[src/rtl/sr_load_sequencer_if.sv]
// Handshake and chain-drive bundle between the configuration requesters and
// the serial load sequencer.
interface sr_load_sequencer_if #(
   parameter int SIZESRSTAT  = 88,
   parameter int SIZESRDYN   = 16,
   parameter int SIZEADDRMUX = 7
);
   logic                   req_stat;
   logic [SIZESRSTAT-1:0]  data_stat;
   logic                   req_dyn;
   logic [SIZESRDYN-1:0]   data_dyn;
   logic                   abort;
   logic                   sel_stat;
   logic                   sel_dyn;
   logic                   sr_en;
   logic                   signal_out;
   logic                   en_fin;
   logic                   ack_stat;
   logic                   ack_dyn;
   logic                   busy;
   logic [SIZEADDRMUX-1:0] bit_idx;

   // Requester / configuration side.
   modport master (
      output req_stat, data_stat, req_dyn, data_dyn, abort,
      input  sel_stat, sel_dyn, sr_en, signal_out, en_fin,
             ack_stat, ack_dyn, busy, bit_idx
   );

   // Sequencer side.
   modport slave (
      input  req_stat, data_stat, req_dyn, data_dyn, abort,
      output sel_stat, sel_dyn, sr_en, signal_out, en_fin,
             ack_stat, ack_dyn, busy, bit_idx
   );
endinterface

[src/rtl/sr_load_sequencer.sv]
// Shares one serial configuration chain between a static and a dynamic
// requester: arbitrate, serialize MSB-first, latch, acknowledge.
module sr_load_sequencer #(
   parameter int SIZESRSTAT  = 88,
   parameter int SIZESRDYN   = 16,
   parameter int SIZEADDRMUX = 7
) (
   input logic              CLK,
   input logic              RST,
   sr_load_sequencer_if.slave bus
);

   localparam int PAD_W = SIZESRSTAT - SIZESRDYN;
   localparam logic [SIZEADDRMUX-1:0] LAST_STAT = SIZEADDRMUX'(SIZESRSTAT - 1);
   localparam logic [SIZEADDRMUX-1:0] LAST_DYN  = SIZEADDRMUX'(SIZESRDYN - 1);

   if ((2 ** SIZEADDRMUX) < SIZESRSTAT) begin : g_bad_addr_width
      $error("SIZEADDRMUX too small to index SIZESRSTAT bits");
   end
   if (SIZESRDYN >= SIZESRSTAT) begin : g_bad_dyn_width
      $error("SIZESRDYN must be smaller than SIZESRSTAT");
   end

   typedef enum logic [2:0] {
      IDLE  = 3'd0,
      LOAD  = 3'd1,
      SHIFT = 3'd2,
      LATCH = 3'd3,
      DONE  = 3'd4
   } state_t;

   state_t                  state_r;
   logic                    grant_stat_r;      // 1: static owns the chain
   logic                    last_grant_stat_r; // 1: static was granted last
   logic [SIZESRSTAT-1:0]   shadow_r;          // bits still to be shifted, MSB-aligned
   logic [SIZEADDRMUX-1:0]  bit_idx_r;
   logic                    sel_stat_r;
   logic                    sel_dyn_r;
   logic                    sr_en_r;
   logic                    signal_out_r;
   logic                    en_fin_r;
   logic                    ack_stat_r;
   logic                    ack_dyn_r;
   logic                    busy_r;

   logic                    grant_valid_s;
   logic                    pick_stat_s;
   logic                    cancel_s;
   logic [SIZESRSTAT-1:0]   aligned_s;

   // Arbitration: abort blocks any grant, contention alternates.
   always_comb begin
      grant_valid_s = 1'b0;
      pick_stat_s   = 1'b0;
      if (bus.abort) begin
         grant_valid_s = 1'b0;
         pick_stat_s   = 1'b0;
      end else if (bus.req_stat && bus.req_dyn) begin
         grant_valid_s = 1'b1;
         pick_stat_s   = ~last_grant_stat_r;
      end else if (bus.req_stat) begin
         grant_valid_s = 1'b1;
         pick_stat_s   = 1'b1;
      end else if (bus.req_dyn) begin
         grant_valid_s = 1'b1;
         pick_stat_s   = 1'b0;
      end else begin
         grant_valid_s = 1'b0;
         pick_stat_s   = 1'b0;
      end
   end

   // Granted word, MSB-aligned so both chains shift out of the same bit.
   always_comb begin
      aligned_s = '0;
      if (grant_stat_r) begin
         aligned_s = bus.data_stat;
      end else begin
         aligned_s = {bus.data_dyn, {PAD_W{1'b0}}};
      end
   end

   // Abort only cancels while the chain is still being filled.
   always_comb begin
      cancel_s = 1'b0;
      if (bus.abort && ((state_r == LOAD) || (state_r == SHIFT))) begin
         cancel_s = 1'b1;
      end else begin
         cancel_s = 1'b0;
      end
   end

   // Sequencer FSM with all chain-side outputs registered.
   always_ff @(posedge CLK or posedge RST) begin
      if (RST) begin
         state_r           <= IDLE;
         grant_stat_r      <= 1'b0;
         last_grant_stat_r <= 1'b0;
         shadow_r          <= '0;
         bit_idx_r         <= '0;
         sel_stat_r        <= 1'b0;
         sel_dyn_r         <= 1'b0;
         sr_en_r           <= 1'b0;
         signal_out_r      <= 1'b0;
         en_fin_r          <= 1'b0;
         ack_stat_r        <= 1'b0;
         ack_dyn_r         <= 1'b0;
         busy_r            <= 1'b0;
      end else if (cancel_s) begin
         // last_grant is deliberately kept so the other side wins next time.
         state_r      <= IDLE;
         shadow_r     <= '0;
         bit_idx_r    <= '0;
         sel_stat_r   <= 1'b0;
         sel_dyn_r    <= 1'b0;
         sr_en_r      <= 1'b0;
         signal_out_r <= 1'b0;
         en_fin_r     <= 1'b0;
         ack_stat_r   <= 1'b0;
         ack_dyn_r    <= 1'b0;
         busy_r       <= 1'b0;
      end else begin
         case (state_r)
            IDLE: begin
               ack_stat_r <= 1'b0;
               ack_dyn_r  <= 1'b0;
               if (grant_valid_s) begin
                  state_r           <= LOAD;
                  grant_stat_r      <= pick_stat_s;
                  last_grant_stat_r <= pick_stat_s;
                  sel_stat_r        <= pick_stat_s;
                  sel_dyn_r         <= ~pick_stat_s;
                  bit_idx_r         <= pick_stat_s ? LAST_STAT : LAST_DYN;
                  busy_r            <= 1'b1;
               end else begin
                  state_r    <= IDLE;
                  sel_stat_r <= 1'b0;
                  sel_dyn_r  <= 1'b0;
                  bit_idx_r  <= '0;
                  busy_r     <= 1'b0;
               end
            end
            LOAD: begin
               state_r      <= SHIFT;
               shadow_r     <= aligned_s << 1;
               signal_out_r <= aligned_s[SIZESRSTAT-1];
               sr_en_r      <= 1'b1;
            end
            SHIFT: begin
               if (bit_idx_r == '0) begin
                  state_r      <= LATCH;
                  shadow_r     <= '0;
                  sr_en_r      <= 1'b0;
                  signal_out_r <= 1'b0;
                  en_fin_r     <= 1'b1;
               end else begin
                  state_r      <= SHIFT;
                  shadow_r     <= shadow_r << 1;
                  signal_out_r <= shadow_r[SIZESRSTAT-1];
                  bit_idx_r    <= bit_idx_r - SIZEADDRMUX'(1);
               end
            end
            LATCH: begin
               state_r    <= DONE;
               en_fin_r   <= 1'b0;
               sel_stat_r <= 1'b0;
               sel_dyn_r  <= 1'b0;
               ack_stat_r <= grant_stat_r;
               ack_dyn_r  <= ~grant_stat_r;
            end
            DONE: begin
               state_r    <= IDLE;
               ack_stat_r <= 1'b0;
               ack_dyn_r  <= 1'b0;
               busy_r     <= 1'b0;
            end
            default: begin
               state_r      <= IDLE;
               shadow_r     <= '0;
               bit_idx_r    <= '0;
               sel_stat_r   <= 1'b0;
               sel_dyn_r    <= 1'b0;
               sr_en_r      <= 1'b0;
               signal_out_r <= 1'b0;
               en_fin_r     <= 1'b0;
               ack_stat_r   <= 1'b0;
               ack_dyn_r    <= 1'b0;
               busy_r       <= 1'b0;
            end
         endcase
      end
   end

   assign bus.sel_stat   = sel_stat_r;
   assign bus.sel_dyn    = sel_dyn_r;
   assign bus.sr_en      = sr_en_r;
   assign bus.signal_out = signal_out_r;
   assign bus.en_fin     = en_fin_r;
   assign bus.ack_stat   = ack_stat_r;
   assign bus.ack_dyn    = ack_dyn_r;
   assign bus.busy       = busy_r;
   assign bus.bit_idx    = bit_idx_r;

endmodule

[src/flat_wrapper.sv]
// flat-port wrapper written by rule: the top's interface ports become plain ports
module sr_load_sequencer_flat 
#(
   parameter int SIZESRSTAT  = 88,
   parameter int SIZESRDYN   = 16,
   parameter int SIZEADDRMUX = 7
)
  (CLK, RST, bus_req_stat, bus_data_stat, bus_req_dyn, bus_data_dyn, bus_abort, bus_sel_stat, bus_sel_dyn, bus_sr_en, bus_signal_out, bus_en_fin, bus_ack_stat, bus_ack_dyn, bus_busy, bus_bit_idx);
  sr_load_sequencer_if #(.SIZESRSTAT(SIZESRSTAT), .SIZESRDYN(SIZESRDYN), .SIZEADDRMUX(SIZEADDRMUX)) bus_i ();
  input logic CLK;
  input logic RST;
  input wire logic [$bits(bus_i.req_stat)-1:0] bus_req_stat;
  input wire logic [$bits(bus_i.data_stat)-1:0] bus_data_stat;
  input wire logic [$bits(bus_i.req_dyn)-1:0] bus_req_dyn;
  input wire logic [$bits(bus_i.data_dyn)-1:0] bus_data_dyn;
  input wire logic [$bits(bus_i.abort)-1:0] bus_abort;
  output wire logic [$bits(bus_i.sel_stat)-1:0] bus_sel_stat;
  output wire logic [$bits(bus_i.sel_dyn)-1:0] bus_sel_dyn;
  output wire logic [$bits(bus_i.sr_en)-1:0] bus_sr_en;
  output wire logic [$bits(bus_i.signal_out)-1:0] bus_signal_out;
  output wire logic [$bits(bus_i.en_fin)-1:0] bus_en_fin;
  output wire logic [$bits(bus_i.ack_stat)-1:0] bus_ack_stat;
  output wire logic [$bits(bus_i.ack_dyn)-1:0] bus_ack_dyn;
  output wire logic [$bits(bus_i.busy)-1:0] bus_busy;
  output wire logic [$bits(bus_i.bit_idx)-1:0] bus_bit_idx;
  assign bus_i.req_stat = bus_req_stat;
  assign bus_i.data_stat = bus_data_stat;
  assign bus_i.req_dyn = bus_req_dyn;
  assign bus_i.data_dyn = bus_data_dyn;
  assign bus_i.abort = bus_abort;
  assign bus_sel_stat = bus_i.sel_stat;
  assign bus_sel_dyn = bus_i.sel_dyn;
  assign bus_sr_en = bus_i.sr_en;
  assign bus_signal_out = bus_i.signal_out;
  assign bus_en_fin = bus_i.en_fin;
  assign bus_ack_stat = bus_i.ack_stat;
  assign bus_ack_dyn = bus_i.ack_dyn;
  assign bus_busy = bus_i.busy;
  assign bus_bit_idx = bus_i.bit_idx;
  sr_load_sequencer #(.SIZESRSTAT(SIZESRSTAT), .SIZESRDYN(SIZESRDYN), .SIZEADDRMUX(SIZEADDRMUX)) u_core (.CLK(CLK), .RST(RST), .bus(bus_i));
endmodule
[config.mk]
export PLATFORM = asap7
export DESIGN_NAME = sr_load_sequencer_flat
export DESIGN_NICKNAME = d
export VERILOG_FILES = /design/src/rtl/sr_load_sequencer_if.sv /design/src/rtl/sr_load_sequencer.sv /design/src/flat_wrapper.sv
export SDC_FILE = /design/constraint.sdc
export NUM_CORES = 1
export LEC_CHECK = 0
export BUFFER_PORTS_ARGS = -buffer_cell BUFx3_ASAP7_75t_R
export CORE_MARGIN = 3
export CORE_UTILIZATION = 61
export CORNER = TC
export CTS_CLUSTER_SIZE = 16
export DETAILED_ROUTE_END_ITERATION = 6
export PLACE_DENSITY = 0.87
export SLEW_MARGIN = 5
export SYNTH_ARGS = -nofsm -noshare
export SYNTH_HDL_FRONTEND = slang
export SYNTH_SLANG_ARGS = --single-unit
[constraint.sdc]
# times in ps, capacitances in fF
create_clock -name CLK -period 740 [get_ports CLK]
set_input_delay 74 -clock CLK [delete_from_list [all_inputs] [get_ports CLK]]
set_output_delay 74 -clock CLK [all_outputs]
set_load 10 [all_outputs]
[asap7_excerpts/config.mk]
# From asap7/config.mk (excerpt)
# A value set with ?= is a default, which the design's own settings replace.
export DONT_USE_CELLS          = *x1p*_ASAP7* *xp*_ASAP7*
export DONT_USE_CELLS          += SDF* ICG*
export MIN_ROUTING_LAYER       ?= M2
export MIN_CLK_ROUTING_LAYER   ?= M4
export MAX_ROUTING_LAYER       ?= M7
[asap7_excerpts/tech.lef]
# From asap7/lef/asap7_tech_1x_201209.lef (excerpt)
LAYER M2
  TYPE ROUTING ;
  DIRECTION HORIZONTAL ;
  WIDTH 0.018 ;
  PITCH 0.045 0.036 ;
END M2
LAYER M3
  TYPE ROUTING ;
  DIRECTION VERTICAL ;
  PITCH 0.036 ;
  WIDTH 0.018 ;
END M3
LAYER M4
  TYPE ROUTING ;
  DIRECTION HORIZONTAL ;
  PITCH 0.048 ;
  WIDTH 0.024 ;
END M4
LAYER M5
  TYPE ROUTING ;
  DIRECTION VERTICAL ;
  PITCH 0.048 ;
  WIDTH 0.024 ;
END M5
LAYER M6
  TYPE ROUTING ;
  DIRECTION HORIZONTAL ;
  PITCH 0.064 ;
  WIDTH 0.032 ;
END M6
LAYER M7
  TYPE ROUTING ;
  DIRECTION VERTICAL ;
  PITCH 0.064 ;
  WIDTH 0.032 ;
  TYPE ROUTING ;
  DIRECTION VERTICAL ;
END M7
# From asap7/lef/asap7sc7p5t_28_R_1x_220121a.lef (excerpt)
SITE asap7sc7p5t
  CLASS CORE ;
  SIZE 0.054 BY 0.270 ;
END asap7sc7p5t
[asap7_excerpts/setRC.tcl]
# From asap7/setRC.tcl (excerpt)
# kohm/um and fF/um, for estimates until the routed wires are extracted.
set_layer_rc -layer M2 -resistance 4.62311E-02 -capacitance 1.84542E-01
set_layer_rc -layer M3 -resistance 3.63251E-02 -capacitance 1.53955E-01
set_layer_rc -layer M4 -resistance 2.03083E-02 -capacitance 1.89434E-01
set_layer_rc -layer M5 -resistance 1.93005E-02 -capacitance 1.71593E-01
set_layer_rc -layer M6 -resistance 1.18619E-02 -capacitance 1.76146E-01
set_layer_rc -layer M7 -resistance 1.25311E-02 -capacitance 1.47030E-01
set_wire_rc -signal -resistance 3.23151E-02 -capacitance 1.73323E-01
set_wire_rc -clock -resistance 5.13971E-02 -capacitance 1.44549E-01
[asap7_excerpts/cells.lib]
/* An excerpt, not the whole library; the values are those that the flow read. Cells: for some kinds
   of gate, the type with the most instances after synthesis of run 1. It also covers part of the
   worst setup path after layout of run 1. Some of that path's arcs have their delay table, with
   only the index points near the path's slews and loads. Where several tables fit an arc's edges,
   the slowest sets its delay; tables that set no delay on this path are left out. Units and nominal
   conditions, the same in each file, are given once. Everything else is left out. */
/* asap7/lib/NLDM/asap7sc7p5t_AO_RVT_TT_nldm_211120.lib.gz */
library (asap7sc7p5t_AO_RVT_TT_nldm_211120) {
  delay_model : table_lookup;
  capacitive_load_unit (1,ff);
  leakage_power_unit : "1pW";
  time_unit : "1ps";
  voltage_unit : "1V";
  input_threshold_pct_fall : 50;
  input_threshold_pct_rise : 50;
  nom_temperature : 25;
  nom_voltage : 0.7;
  output_threshold_pct_fall : 50;
  output_threshold_pct_rise : 50;
  slew_lower_threshold_pct_fall : 10;
  slew_lower_threshold_pct_rise : 10;
  slew_upper_threshold_pct_fall : 90;
  slew_upper_threshold_pct_rise : 90;
  operating_conditions (PVT_0P7V_25C) {
    process : 1;
    temperature : 25;
    voltage : 0.7;
  }
  lu_table_template (delay_template_7x7_x1) {
    variable_1 : input_net_transition;
    variable_2 : total_output_net_capacitance;
  }
  cell (AOI22x1_ASAP7_75t_R) {
    area : 0.1458;
    leakage_power () {
      value : 176.342;
    }
    pin (Y) {
      direction : output;
      function : "(!A1 * !B1) + (!A1 * !B2) + (!A2 * !B1) + (!A2 * !B2)";
      timing () {
        related_pin : "A2";
        timing_sense : negative_unate;
        timing_type : combinational;
        when : "(A1 * !B1 * B2)";
        cell_fall (delay_template_7x7_x1) {
          index_1 ("160, 320");
          index_2 ("0.72, 1.44, 2.88");
          values ( \
            "25.8923, 32.2315, 42.7959", \
            "33.0142, 41.3382, 55.3937" \
          );
        }
      }
    }
    pin (A1) {
      direction : input;
      capacitance : 1.07125;
    }
    pin (A2) {
      direction : input;
      capacitance : 1.20547;
    }
    pin (B1) {
      direction : input;
      capacitance : 0.977455;
    }
    pin (B2) {
      direction : input;
      capacitance : 1.12135;
    }
  }
}
/* asap7/lib/NLDM/asap7sc7p5t_INVBUF_RVT_TT_nldm_220122.lib.gz */
library (asap7sc7p5t_INVBUF_RVT_TT_nldm_211120) {
  lu_table_template (delay_template_7x7_x1) {
    variable_1 : input_net_transition;
    variable_2 : total_output_net_capacitance;
  }
  cell (INVx1_ASAP7_75t_R) {
    area : 0.04374;
    leakage_power () {
      value : 51.1588;
    }
    pin (Y) {
      direction : output;
      function : "!A";
    }
    pin (A) {
      direction : input;
      capacitance : 0.619928;
    }
  }
  cell (INVx2_ASAP7_75t_R) {
    area : 0.05832;
    pin (Y) {
      direction : output;
      function : "!A";
      timing () {
        related_pin : "A";
        timing_sense : negative_unate;
        timing_type : combinational;
        cell_rise (delay_template_7x7_x1) {
          index_1 ("40, 80, 160");
          index_2 ("1.44, 2.88, 5.76");
          values ( \
            "14.8689, 20.0835, 27.8112", \
            "20.0249, 27.2426, 38.1003", \
            "27.0267, 36.9854, 52.263" \
          );
        }
      }
    }
    pin (A) {
      direction : input;
      capacitance : 1.19281;
    }
  }
}
/* asap7/lib/NLDM/asap7sc7p5t_OA_RVT_TT_nldm_211120.lib.gz */
library (asap7sc7p5t_OA_RVT_TT_nldm_211120) {
  lu_table_template (delay_template_7x7_x1) {
    variable_1 : input_net_transition;
    variable_2 : total_output_net_capacitance;
  }
  cell (OAI22x1_ASAP7_75t_R) {
    area : 0.1458;
    leakage_power () {
      value : 175.944;
    }
    pin (Y) {
      direction : output;
      function : "(!A1 * !A2) + (!B1 * !B2)";
      timing () {
        related_pin : "B1";
        timing_sense : negative_unate;
        timing_type : combinational;
        when : "(A1 * A2 * !B2)";
        cell_rise (delay_template_7x7_x1) {
          index_1 ("40, 80");
          index_2 ("0.72, 1.44, 2.88");
          values ( \
            "20.0724, 23.5159, 29.8229", \
            "25.8012, 30.104, 37.6969" \
          );
        }
      }
    }
    pin (A1) {
      direction : input;
      capacitance : 1.07027;
    }
    pin (A2) {
      direction : input;
      capacitance : 1.2082;
    }
    pin (B1) {
      direction : input;
      capacitance : 0.978748;
    }
    pin (B2) {
      direction : input;
      capacitance : 1.12179;
    }
  }
}
/* asap7/lib/NLDM/asap7sc7p5t_SEQ_RVT_TT_nldm_220123.lib */
library (asap7sc7p5t_SEQ_RVT_TT_nldm_220123) {
  lu_table_template (delay_template_7x7) {
    variable_1 : input_net_transition;
    variable_2 : total_output_net_capacitance;
  }
  cell (DFFASRHQNx1_ASAP7_75t_R) {
    area : 0.37908;
    leakage_power () {
      value : 288.555;
    }
    pin (QN) {
      direction : output;
      function : "IQN";
      timing () {
        related_pin : "CLK";
        timing_sense : non_unate;
        timing_type : rising_edge;
        cell_fall (delay_template_7x7) {
          index_1 ("20, 40, 80");
          index_2 ("5.76, 11.52");
          values ( \
            "85.7377, 107.359", \
            "91.4094, 113.046", \
            "99.6339, 121.274" \
          );
        }
      }
    }
    pin (CLK) {
      direction : input;
      capacitance : 0.462899;
    }
    pin (D) {
      direction : input;
      capacitance : 0.561679;
    }
    pin (RESETN) {
      direction : input;
      capacitance : 0.73979;
    }
    pin (SETN) {
      direction : input;
      capacitance : 1.07945;
    }
    ff (IQN,IQNN) {
      clear : "!SETN";
      clocked_on : "CLK";
      next_state : "!D";
      preset : "!RESETN";
    }
  }
}
/* asap7/lib/NLDM/asap7sc7p5t_SIMPLE_RVT_TT_nldm_211120.lib.gz */
library (asap7sc7p5t_SIMPLE_RVT_TT_nldm_211120) {
  lu_table_template (delay_template_7x7_x1) {
    variable_1 : input_net_transition;
    variable_2 : total_output_net_capacitance;
  }
  cell (AND2x2_ASAP7_75t_R) {
    area : 0.08748;
    leakage_power () {
      value : 149.786;
    }
    pin (Y) {
      direction : output;
      function : "(A * B)";
    }
    pin (A) {
      direction : input;
      capacitance : 0.483326;
    }
    pin (B) {
      direction : input;
      capacitance : 0.526322;
    }
  }
  cell (AND2x4_ASAP7_75t_R) {
    area : 0.1458;
    pin (Y) {
      direction : output;
      function : "(A * B)";
      timing () {
        related_pin : "B";
        timing_sense : positive_unate;
        timing_type : combinational;
        cell_rise (delay_template_7x7_x1) {
          index_1 ("80, 160, 320");
          index_2 ("92.16, 184.32");
          values ( \
            "125.643, 216.998", \
            "134.665, 225.958", \
            "145.099, 236.736" \
          );
        }
      }
    }
    pin (A) {
      direction : input;
      capacitance : 1.02282;
    }
    pin (B) {
      direction : input;
      capacitance : 0.986417;
    }
  }
  cell (AND3x1_ASAP7_75t_R) {
    area : 0.08748;
    pin (Y) {
      direction : output;
      function : "(A * B * C)";
      timing () {
        related_pin : "B";
        timing_sense : positive_unate;
        timing_type : combinational;
        cell_rise (delay_template_7x7_x1) {
          index_1 ("20, 40");
          index_2 ("11.52, 23.04, 46.08");
          values ( \
            "71.2109, 116.645, 207.375", \
            "75.4107, 120.863, 211.598" \
          );
        }
      }
    }
    pin (A) {
      direction : input;
      capacitance : 0.589755;
    }
    pin (B) {
      direction : input;
      capacitance : 0.553015;
    }
    pin (C) {
      direction : input;
      capacitance : 0.55229;
    }
  }
}
# == After elaboration in Yosys (flattened, before gate mapping) ==
# Cells that the tools add are included.
# totals
regBits,107
out_inout_bits,15
elab_cells,86
# op_classes
addsub,1
n_mux,43
n_eq_ne,12
n_reduce_logical,15
n_bitwise,3
# ops
cell,n
2-to-1 mux 88 bit,3
one-hot mux 88 bit (3 select lines),1
2-to-1 mux 7 bit,4
2-to-1 mux 1 bit,24
one-hot mux 7 bit (3 select lines),1
OR reduction 3 bit,5
"!= test 2 x 1 -> 1 bit, second input constant",6
one-hot mux 1 bit (2 select lines),6
one-hot mux 3 bit (4 select lines),1
zero test 7 bit,1
"subtractor 7 x 1 -> 7 bit, second input constant",1
"== test 3 x 2 -> 1 bit, second input constant",2
"!= test 3 x 2 -> 1 bit, second input constant",2
one-hot mux 1 bit (3 select lines),2
AND reduction 2 bit,3
"== test 3 x 1 -> 1 bit, second input constant",1
"== test 3 bit, second input constant",1
zero test 3 bit,1
2-to-1 mux 3 bit,1
NOT 1 bit,3
AND reduction 3 bit,1
logical AND 1 bit,2
OR reduction 2 bit,1
logical OR 1 bit,1

# == Logic depth before layout (Yosys ltp) ==
# Gate-level depths: netlist of run 1.
# depth
word_depth,7
mapped_depth,9
mapped_depth_nobuf,5

# == Worst setup path before layout of run 1 ==
# No wires, ideal clock.
# synth_path
path_type,input-to-reg
startpoint,in bus_abort
endpoint,reg u_core.shadow_r[42]
t_arrival_ps,243.0
slack_ps,469.2
path_buffers,4
cell_stages,7
cell_sequence,BUFx2 -> OA21x2 -> AO21x1 -> BUFx3 -> BUFx6f -> BUFx3 -> OAI22x1
# synth_between
elab_chain_cells,3
word_cells_on_any_way,4
classes_between,1 x eq/ne; 2 x mux; 1 x reduce/logical
# synth_lines
element,line,text
from (decl),flat_wrapper.sv:16,input wire logic [$bits(bus_i.abort)-1:0] bus_abort;
logical AND 1 bit (*),sr_load_sequencer.sv:86,if (bus.abort && ((state_r == LOAD) || (state_r == SHIFT))) begin
2-to-1 mux 1 bit (*),sr_load_sequencer.sv:86,
!= test 2 x 1 -> 1 bit (no line) / 2-to-1 mux 88 bit (equally long branches),n/a,
to (signal assigned),sr_load_sequencer.sv:145,shadow_r <= aligned_s << 1;
to (signal assigned),sr_load_sequencer.sv:158,shadow_r <= shadow_r << 1;
to (decl),sr_load_sequencer.sv:35,logic [SIZESRSTAT-1:0] shadow_r;
# Mark *: on every way between the ends. The rest lies on a longest branch, timed or not.
# A chain may end at the register's enable or synchronous reset.

# == Worst setup path after layout of run 1 ==
# layout_path
startpoint,reg u_core.state_r[0]
endpoint,reg u_core.shadow_r[58]
# layout_between
elab_chain_cells,5
word_cells_on_any_way,12
classes_between,5 x eq/ne; 3 x mux; 4 x reduce/logical
# layout_lines
element,line,text
from (decl),sr_load_sequencer.sv:32,state_t state_r;
from (signal assigned),sr_load_sequencer.sv:96,state_r <= IDLE;
from (signal assigned),sr_load_sequencer.sv:111,state_r <= IDLE;
from (signal assigned),sr_load_sequencer.sv:128,state_r <= LOAD;
"parallel branches: the longest is 5 deep, another holds one-hot mux 88 bit (3 select lines)",n/a,
# Several ways; the timed one is not identified.

# == The excerpt's cells in the synthesized netlist of run 1 ==
# synth_cell_usage
lib_cell,n,total_area_um2
INVx1,111,4.855
DFFASRHQNx1,106,40.182
OAI22x1,91,13.268
AOI22x1,87,12.685
AND2x2,21,1.837
AND3x1,5,0.437
AND2x4,2,0.292
INVx2,1,0.058
types not in the excerpt (22),134,15.003
all cells,558,88.617

# == Slew, load and delay along the final worst setup path of run 1 ==
# Extracted parasitics: loads include the wires, and delays are computed at the effective capacitance, not at the whole load.
# layout_launch
path_type,reg-to-reg
launch_clock_arrival_ps,66.4
# layout_path_arcs
lib_cell,pins,edges,input_wire_delay_ps,in_slew_ps,fanout,load_fF,arc_delay_ps
DFFASRHQNx1,CLK->QN,rise->fall,0.0,27.4,10,9.62,102.0
INVx2,A->Y,fall->rise,0.7,85.4,4,3.00,28.3
AND3x1,B->Y,rise->rise,0.2,33.3,18,21.95,113.3
AND2x4,B->Y,rise->rise,1.7,207.7,71,97.19,114.1
AOI22x1,A2->Y,rise->fall,53.7,293.1,1,1.43,39.6
OAI22x1,B1->Y,fall->rise,0.3,57.3,1,0.88,23.4
# layout_path_end
t_arrival_ps,543.6
required_ps,786.0
slack_ps,242.4

==> key figures, run 1 <==
CTS
  • CTS Buf Count: 9
  • Skew-Pair Late Insertion Delay: 68 ps
  • Post-CTS Hold Buffers: 0
  • Setup bufs post-CTS: 0
  • CTS-repair resized insts: 0
  • H-tree level count: 3
  • Root Buffer: BUFx4
  • CTS clock-pin slew for the worst setup and hold paths: 30 ps
  • Clock sink count: 106
  • CTS tree: built
  • Clock Path Buffers: 2

Pwr
  • PD cells: 7440 mW/mm2
  • Worst vdd ir: 0.00513 V
  • Leakage power: 0.0683 uW

Synthesis
  • Sequential share of the synthesized area: 0.453
  • Avg Cell Area, Syn: 0.159 um2
  • Synth warn: 1
  • Flops & latches, synth: 106
  • Ys flop type: DFFASRHQNx1
  • Area contributors post-synth: DFFASRHQNx1 45%, OAI22x1 15%, AOI22x1 14%
  • Synthesized area: 88.6 um2
  • Synth top area share: 0.453
  • Post-synth cell types: 30
  • Synth area leader: DFFASRHQNx1
  • Synth Instances: 558
  • Async S/R FF share, synth: 1.00

STA
  • Slew Limit Fails: 0
  • Sum Neg Setup Slack: 0 ps
  • Least-Margin Pin Slew: 296 ps
  • Skew final: 5.12 ps
  • Fin. Hold Viols: 0
  • Final period utilization: 0.672
  • Minimum clock period: 498 ps
  • Max Clk Rate: 2010 MHz
  • Slew headroom: 0.0764
  • Final hold slack: 21.1 ps
  • Unrepaired setup endpoints after global routing: no
  • Final setup fails: 0

Route
  • TritonRoute pass-1 iters: 4
  • Routed wire length: 1940 um
  • Routed wl M4: 294 um
  • Via density: 7.44
  • Initial DRC Count: 233
  • # DRC: 0
  • WL M3: 829 um
  • Wirelength per Cell: 2.31 um
  • Post-DRT Antenna Nets: 0
  • WL M2: 608 um
  • Routed vias: 6,238

Final layout
  • Largest register by flop count: u_core.shadow_r
  • ANT cells: 0
  • Non-filler cells, final: 839
  • Max reg flops: 87
  • Most common cell after layout, fill and taps aside: BUFx3
  • Area delta synth->final: 15.1%
  • Proportion of layout cells with a drive suffix above 1: 0.247
  • Most frequent cells in the layout: 124 x BUFx3, 110 x INVx1, 106 x DFFASRHQNx1, 106 x TIEHIx1, 91 x OAI22x1
  • Nets: 858

Floorplanning
  • IO Count: 124
  • Width of the die: 18.1 um
  • Die ar.: 326 um2
  • Floorplan row count: 43
  • Initial core utilization: 0.637
  • CORE AREA: 139 um2
  • Die H: 18.1 um

Run
  • Max Cap Viol: 0

Global route
  • Largest net degree at the start of global routing: 89
  • GRT Overall Usage: 0.0710
  • GRT overflow: 0
  • Number of global-route vias before repair: 5,671
  • First-pass GRT wire length: 3000 um

Critical path
  • Crit Path Class: reg -> reg
  • CP Cell Sequence: INVx2 > AND3x1 > AND2x4 > AOI22x1 > OAI22x1
  • Worst setup SP type: register
  • WP data required: 786 ps
  • CP delay by family, top: simple AND/OR/NAND/NOR gates
  • Crit path buf inv count: 1
  • Crit-path max cell delay: 114 ps
  • Crit path DAT: 544 ps
  • Critical path endpoint category: register
  • Largest fanout on the critical path: 71
  • Slowest-stage cell, CP: AND2x4

Place
  • RePlAce Congestion: 0.549
  • DP Cell Count: 824
  • Port bufs: 123
  • HPWL after DPL: 1430 um

Worst hold path
  • Hold/Removal Path Class: in -> reg

Run status
  • Status: completed
cell type report:
| class | count | area, um2 |
|---|---|---|
| multi-input combinational | 287 | 36.9 |
| timing repair buffer | 127 | 11.3 |
| clock buffer | 13 | 1.31 |
| sequential | 106 | 40.2 |
| fill | 664 | 37.2 |
| tie | 106 | 4.64 |
| inverter | 112 | 4.94 |
| tap | 86 | 2.51 |
| clock inverter | 2 | 0.160 |
tightest hold or removal path: cells and delay by family:
kind | cells | cell delay [ps]
AOI/OAI and AO/OA | 2 | 19
buffers and inverters | 1 | 14
layer usage:
metal / vias up / GRT usage / share of wire
M1: 2232 / - / -
M2: 3398 / 0.148 / 0.31
M3: 484 / 0.117 / 0.43
M4: 122 / 0.0436 / 0.15
M5: 2 / 0.0463 / 0.11
M6: 0 / 0 / 0
M7: - / 0 / 0
through the flow:
step | area (um2) | setup slack, ps | power, uW | utilization
floorplan | 93.2 | 384 | 678 | -
global placement | 101 | 280 | 670 | 0.722
detailed placement | 101 | 276 | 676 | 0.722
CTS | 102 | 269 | 758 | 0.733
global route | 102 | 234 | 786 | 0.733
finish | 102 | 242 | 759 | 0.733
worst paths after layout:
path,from,end,slack (ps),depth (start not counted)
max in group asynchronous,RST,u_core.shadow_r[19]$_DFFE_PP0P_,568,3
hold / removal,bus_data_stat[6],u_core.shadow_r[7]$_DFFE_PP0P_,21,3
min in group asynchronous,RST,u_core.bus.signal_out$_DFFE_PP0P_,22,2
hold reg to reg,u_core.shadow_r[33]$_DFFE_PP0P_,u_core.shadow_r[33]$_DFFE_PP0P_,55,1
setup reg to reg,u_core.state_r[0]$_DFF_PP0_,u_core.shadow_r[58]$_DFFE_PP0P_,242,5
setup / recovery,u_core.state_r[0]$_DFF_PP0_,u_core.shadow_r[58]$_DFFE_PP0P_,242,5
synthesized netlist by cell type, drive strengths merged (3+ instances only):
cell type / instances
AND2: 23
AND3: 5
AND4: 6
AO21: 23
AOI21: 7
AOI22: 87
BUF: 52
DFFASRHQN: 106
INV: 112
NAND2: 8
NOR2: 7
OA21: 11
OA211: 3
OAI21: 5
OAI22: 91
OR3: 3
cell families after synthesis:
kind of cell,after synthesis,share of synthesized area
flops,106,0.453
buf+inv,164,0.129
other cells,1,0.000494
compound gates,231,0.355
fa+ha+maj,1,0.00148
simple gates,55,0.0605
where the power goes:
part	internal (uW)	leakage, uW	switching, uW	total [uW]
Sequential	191	0.0154	49.5	240
Clock	31.7	0.00170	52.1	83.8
Combinational	135	0.0512	300	435
Total	357	0.0683	401	759
Power figures use the tool's default switching activity.
==> run 2: changes to the inputs <==
Settings changed: CORE_UTILIZATION 61 to 57, PLACE_DENSITY 0.87 to 0.82.
Clock period 740 ps to 500 ps, I/O delays scaled along.
==> key figures, run 2 (synthesis gave the netlist of run 1 again) <==
Route
  • Wirelength per Cell: 2.23 um (-3.8%)
  • TritonRoute pass-1 iters: 4 (unchanged)
  • Post-DRT Antenna Nets: 0 (unchanged)
  • Routed vias: 6,508 (+4.3%)
  • Routed wire length: 2050 um (+5.6%)
  • # DRC: 0 (unchanged)
  • Initial DRC Count: 180 (-23%)
  • Via density: 7.07 (-5.0%)

STA
  • Unrepaired setup endpoints after global routing: no
  • Fin. Hold Viols: 0 (unchanged)
  • Minimum clock period: 379 ps (-119 ps)
  • Final period utilization: 0.758 (+0.0853)
  • Sum Neg Setup Slack: 0 ps (unchanged)
  • Slew Limit Fails: 0 (unchanged)
  • Final WS setup: 121 ps (-121 ps)
  • Least-Margin Pin Slew: 268 ps (-27.7 ps)
  • Final setup fails: 0 (unchanged)
  • Max Clk Rate: 2640 MHz (+31%)
  • Skew final: 5.00 ps (-0.114 ps)
  • Slew headroom: 0.163 (+0.0865)

Final layout
  • Area delta synth->final: 22.3%
  • Most common cell after layout, fill and taps aside: BUFx3
  • Most frequent cells in the layout: 129 x BUFx3, 110 x INVx1, 106 x DFFASRHQNx1, 106 x TIEHIx1, 91 x OAI22x1
  • Proportion of layout cells with a drive suffix above 1: 0.318 (+0.0707)
  • Nets: 936 (+9.1%)
  • ANT cells: 0 (unchanged)
  • Max reg flops: 87 (unchanged)
  • Largest register by flop count: u_core.shadow_r

Run
  • Max Cap Viol: 0 (unchanged)

CTS
  • Setup bufs post-CTS: 0 (unchanged)
  • Skew-Pair Late Insertion Delay: 66 ps (-2 ps)
  • CTS tree: built
  • Clock sink count: 106 (unchanged)
  • H-tree level count: 3 (unchanged)
  • CTS-repair resized insts: 0 (unchanged)
  • Clock Path Buffers: 2 (unchanged)
  • CTS clock-pin slew for the worst setup and hold paths: 29 ps (about the same)
  • Root Buffer: BUFx4
  • CTS Buf Count: 9 (unchanged)

Pwr
  • Int Pwr: 551 uW (+54%)
  • Comb pwr share: 0.572 (about the same)
  • PD cells: 10,600 mW/mm2 (+43%)
  • Clock power share: 0.120 (+0.010)
  • Switching Fraction: 0.522 (-0.00732)
  • Sw power: 601 uW (+50%)
  • Worst vdd ir: 0.00757 V (+48%)
  • Seq pwr share: 0.309 (-0.007)
  • Leakage power: 0.0751 uW (+10%)

Floorplanning
  • Initial core utilization: 0.587 (-0.0495)
  • Die ar.: 341 um2 (+4.7%)
  • Floorplan row count: 45 (+4.7%)
  • CORE AREA: 151 um2 (+8.4%)
  • Width of the die: 18.5 um (+2.3%)
  • Die H: 18.5 um (+2.3%)
  • IO Count: 124 (unchanged)

Run status
  • Status: completed

Place
  • Placement Setup Slack: 137 ps (-139 ps)
  • HPWL after DPL: 1470 um (+2.9%)
  • RePlAce Congestion: 0.540 (-1.6%)
  • Port bufs: 123 (unchanged)

Global route
  • Number of global-route vias before repair: 6,225 (+9.8%)
  • GRT overflow: 0 (unchanged)
  • Largest net degree at the start of global routing: 73 (-18%)
  • GRT Overall Usage: 0.0724 (+0.00138)
  • First-pass GRT wire length: 3220 um (+7.1%)

Critical path
  • Worst setup SP type: register
  • WP data required: 543 ps (-243 ps)
  • Largest fanout on the critical path: 25 (-65%)
  • Crit path DAT: 422 ps (-122 ps)
  • Crit Path Class: reg -> reg
  • Critical path endpoint category: register

Worst hold path
  • Hold/Removal Path Class: in -> reg
==> run 2: changes by cell type in the layout (fill, tap and decap cells not counted), sizes merged <==
cell,change
BUF,+79
INV,-1
==> run 2: metrics by stage <==
step	area [um2]	std cells	hold slack [ps]	total power, uW	utilization
floorplan	93.2	663	55.0	1000	-
detailed placement	102	836	56.9	1010	0.673
CTS	108	921	0.724	1150	0.718
finish	108	921	1.99	1150	0.718
global placement	102	836	56.4	999	0.673
global route	108	921	0.144	1200	0.718
==> run 2: critical path, stage by stage, from the launching register on <==
cell         delay, ps
DFFASRHQNx1        113
NOR2x1              30
OA21x2              31
AO21x2              74
BUFx3               66
OAI22x1             26
==> run 2: layout make-up <==
type,instances,area (um2)
inverter,112,4.94
clock inverter,1,0.0729
tie,106,4.64
fill,775,42.5
timing repair buffer,205,17.3
tap,90,2.62
sequential,106,40.2
clock buffer,14,1.65
multi-input combinational,287,36.9
==> run 2: timing repair <==
action,4_1_cts,5_1_grt
hold endpoints to repair,70,0
setup endpoints to repair,0,0
hold buffers,70,0
==> run 2: worst paths after layout <==
| check | depth (start not counted) | start | slack [ps] | endpoint |
|---|---|---|---|---|
| worst max-delay path | 5 | u_core.state_r[1]$_DFF_PP0_ | 121 | u_core.shadow_r[35]$_DFFE_PP0P_ |
| max in group asynchronous | 3 | RST | 345 | u_core.shadow_r[72]$_DFFE_PP0P_ |
| min in group asynchronous | 2 | RST | 21 | u_core.shadow_r[68]$_DFFE_PP0P_ |
| worst max register to register | 5 | u_core.state_r[1]$_DFF_PP0_ | 121 | u_core.shadow_r[35]$_DFFE_PP0P_ |
| worst min register to register | 1 | u_core.shadow_r[3]$_DFFE_PP0P_ | 56 | u_core.shadow_r[3]$_DFFE_PP0P_ |
| worst min-delay path | 3 | bus_data_stat[70] | 2 | u_core.shadow_r[71]$_DFFE_PP0P_ |
==> run 2: metal layers <==
| metal | GRT usage | share of wire | wire [um] | vias to the layer above |
|---|---|---|---|---|
| M1 | - | - | - | 2388 |
| M2 | 0.146 | 0.32 | 654 | 3554 |
| M3 | 0.139 | 0.47 | 955 | 471 |
| M4 | 0.0294 | 0.13 | 257 | 91 |
| M5 | 0.0427 | 0.089 | 182 | 4 |
| M6 | 0 | 0 | 0 | 0 |
| M7 | 0 | 0 | 0 | - |
==> run 2: power by group through the flow <==
stage	Clock (uW)	Combinational, uW	Sequential, uW
floorplan	0	668	336
global placement	0	640	360
detailed placement	0	647	362
CTS	140	658	356
global route	146	689	362
finish	138	659	356
==> run 3: changes to the inputs <==
Settings changed: CORE_UTILIZATION 57 to 52, PLACE_DENSITY 0.82 to 0.79.
Clock period 500 ps to 310 ps, I/O delays scaled along.
==> key figures, run 3 (synthesis gave the netlist of run 1 again) <==
Route
  • Wirelength per Cell: 2.11 um (-5.3%)
  • Initial DRC Count: 201 (+12%)
  • Routed wire length: 2170 um (+5.8%)
  • # DRC: 0 (unchanged)
  • Routed vias: 6,940 (+6.6%)
  • TritonRoute pass-1 iters: 4 (unchanged)
  • Via density: 6.74 (-4.6%)
  • Post-DRT Antenna Nets: 0 (unchanged)

Final layout
  • Most common cell after layout, fill and taps aside: BUFx2
  • Most frequent cells in the layout: 159 x BUFx2, 139 x BUFx3, 110 x INVx1
  • Area delta synth->final: 31.7%
  • ANT cells: 0 (unchanged)
  • Max reg flops: 87 (unchanged)
  • Area of the multi-input gates: 36.9 um2 (unchanged)
  • FILL cells: 747 (-3.6%)
  • Nets: 1,039 (+11%)
  • Largest register by flop count: u_core.shadow_r
  • Reg area: 40.2 um2 (unchanged)
  • Core Util, Final: 0.707 (-0.0112)
  • Non-filler cells, final: 1,029 (+12%)
  • Proportion of layout cells with a drive suffix above 1: 0.394 (+0.0759)

STA
  • Final WS setup: -8.99 ps (-130 ps)
  • Fin. Hold Viols: 0 (unchanged)
  • Skew final: 4.51 ps (-0.488 ps)
  • Max Clk Rate: 3130 MHz (+19%)
  • Final period utilization: 1.03 (+0.271)
  • Final setup fails: 15 (+15)
  • Minimum clock period: 319 ps (-59.9 ps)
  • Unrepaired setup endpoints after global routing: no
  • Least-Margin Pin Slew: 164 ps (-103 ps)
  • Slew Limit Fails: 0 (unchanged)
  • Sum Neg Setup Slack: -79.9 ps (-79.9 ps)
  • Slew headroom: 0.486 (+0.323)

Critical path
  • Critical path endpoint category: register
  • WP data required: 354 ps (-189 ps)
  • Crit path DAT: 362 ps (-59 ps)
  • Crit Path Class: reg -> reg
  • Worst setup SP type: register
  • Largest fanout on the critical path: 53 (+110%)

Global route
  • M3 Usage GRT: 0.133 (-0.00571)
  • Largest net degree at the start of global routing: 54 (-26%)
  • GRT Overall Usage: 0.0718 (-0.000587)
  • First-pass GRT wire length: 3440 um (+6.9%)
  • GR Util M4: 0.0289 (-0.000514)
  • Number of global-route vias before repair: 6,681 (+7.3%)
  • Global-route layer with the greatest usage: M2
  • GRT overflow: 0 (unchanged)
  • Grt M2 use: 0.153 (+0.00783)

CTS
  • CTS clock-pin slew for the worst setup and hold paths: 28 ps (about the same)
  • CTS-repair resized insts: 0 (unchanged)
  • CTS tree: built
  • Clock sink count: 106 (unchanged)
  • CTS Buf Count: 9 (unchanged)
  • Root Buffer: BUFx4
  • Clock Path Buffers: 2 (unchanged)
  • Skew-Pair Late Insertion Delay: 67 ps (about the same)
  • H-tree level count: 3 (unchanged)

Run status
  • Status: complete, but fails checks
  • Failing checks: negative setup slack

Pwr
  • PD cells: 16,600 mW/mm2 (+56%)
  • Overall power: 1940 uW (+68%)
  • Worst vdd ir: 0.00776 V (+2.4%)
  • Leakage power: 0.0846 uW (+13%)

Place
  • Port bufs: 123 (unchanged)
  • HPWL after DPL: 1510 um (+3.0%)
  • RePlAce Congestion: 0.546 (+1.1%)
  • DP Cell Count: 858 (+2.6%)
  • Placement Setup Slack: 24.7 ps (-113 ps)

Run
  • Max Cap Viol: 0 (unchanged)

Floorplanning
  • Width of the die: 19.1 um (+3.2%)
  • Initial core utilization: 0.537 (-0.0507)
  • Die H: 19.1 um (+3.2%)
  • Floorplan row count: 47 (+4.4%)
  • IO Count: 124 (unchanged)
  • Die ar.: 363 um2 (+6.4%)
  • CORE AREA: 165 um2 (+9.4%)

Worst hold path
  • Hold/Removal Path Class: in -> reg
## run 3: changes by cell type in the layout (fill, tap and decap cells not counted)
cell    delta
BUFx3     +10
BUFx2     +87
BUFx10     +1
BUFx6f     +7
BUFx8      -1
## run 3: worst paths after layout
check	from	end	slack [ps]	cells after the start
worst max register to register	u_core.state_r[0]$_DFF_PP0_	u_core.shadow_r[83]$_DFFE_PP0P_	-9	6
worst min-delay path	bus_data_stat[87]	u_core.bus.signal_out$_DFFE_PP0P_	4	4
min in group asynchronous	RST	u_core.shadow_r[68]$_DFFE_PP0P_	18	4
max in group asynchronous	RST	u_core.shadow_r[55]$_DFFE_PP0P_	171	5
worst min register to register	u_core.shadow_r[2]$_DFFE_PP0P_	u_core.shadow_r[2]$_DFFE_PP0P_	56	1
worst max-delay path	u_core.state_r[0]$_DFF_PP0_	u_core.shadow_r[83]$_DFFE_PP0P_	-9	6
## run 3: area by class of cell
class                      instances  share of cell area
clock buffer                      15              0.0139
clock inverter                     1            0.000624
inverter                         112              0.0423
multi-input combinational        287               0.316
sequential                       106               0.344
tap                               94              0.0235
tie                              106              0.0397
timing repair buffer             308               0.219
## run 3: report_power, final
part           leakage (uW)  switching, uW  internal [uW]
registers            0.0154           89.0            455
logic                0.0672            776            401
clock network       0.00204            127           93.5
total                0.0846            992            949
## run 3: routing by layer
metal	part of all wire	wire length [um]
M2	0.33	714
M3	0.46	1000
M4	0.13	273
M5	0.082	177
M6	0	0
M7	0	0
## run 3: repair_timing
action / CTS / global route
setup buffers: 0 / 0
endpoints found under the hold margin: 119 / 10
hold buffers: 147 / 8
## run 3: critical path: stages, from the launching register on
cell,delay [ps]
DFFASRHQNx1,87
BUFx3,37
NOR2x1,16
AND2x2,24
AOI21x1,14
BUFx10,36
OAI22x1,34
## run 3: through the flow
stage	hold slack, ps	area, um2
floorplan	36.2	93.2
global placement	53.7	104
detailed placement	54.0	104
CTS	0.00318	116
global route	0.0499	117
finish	3.86	117
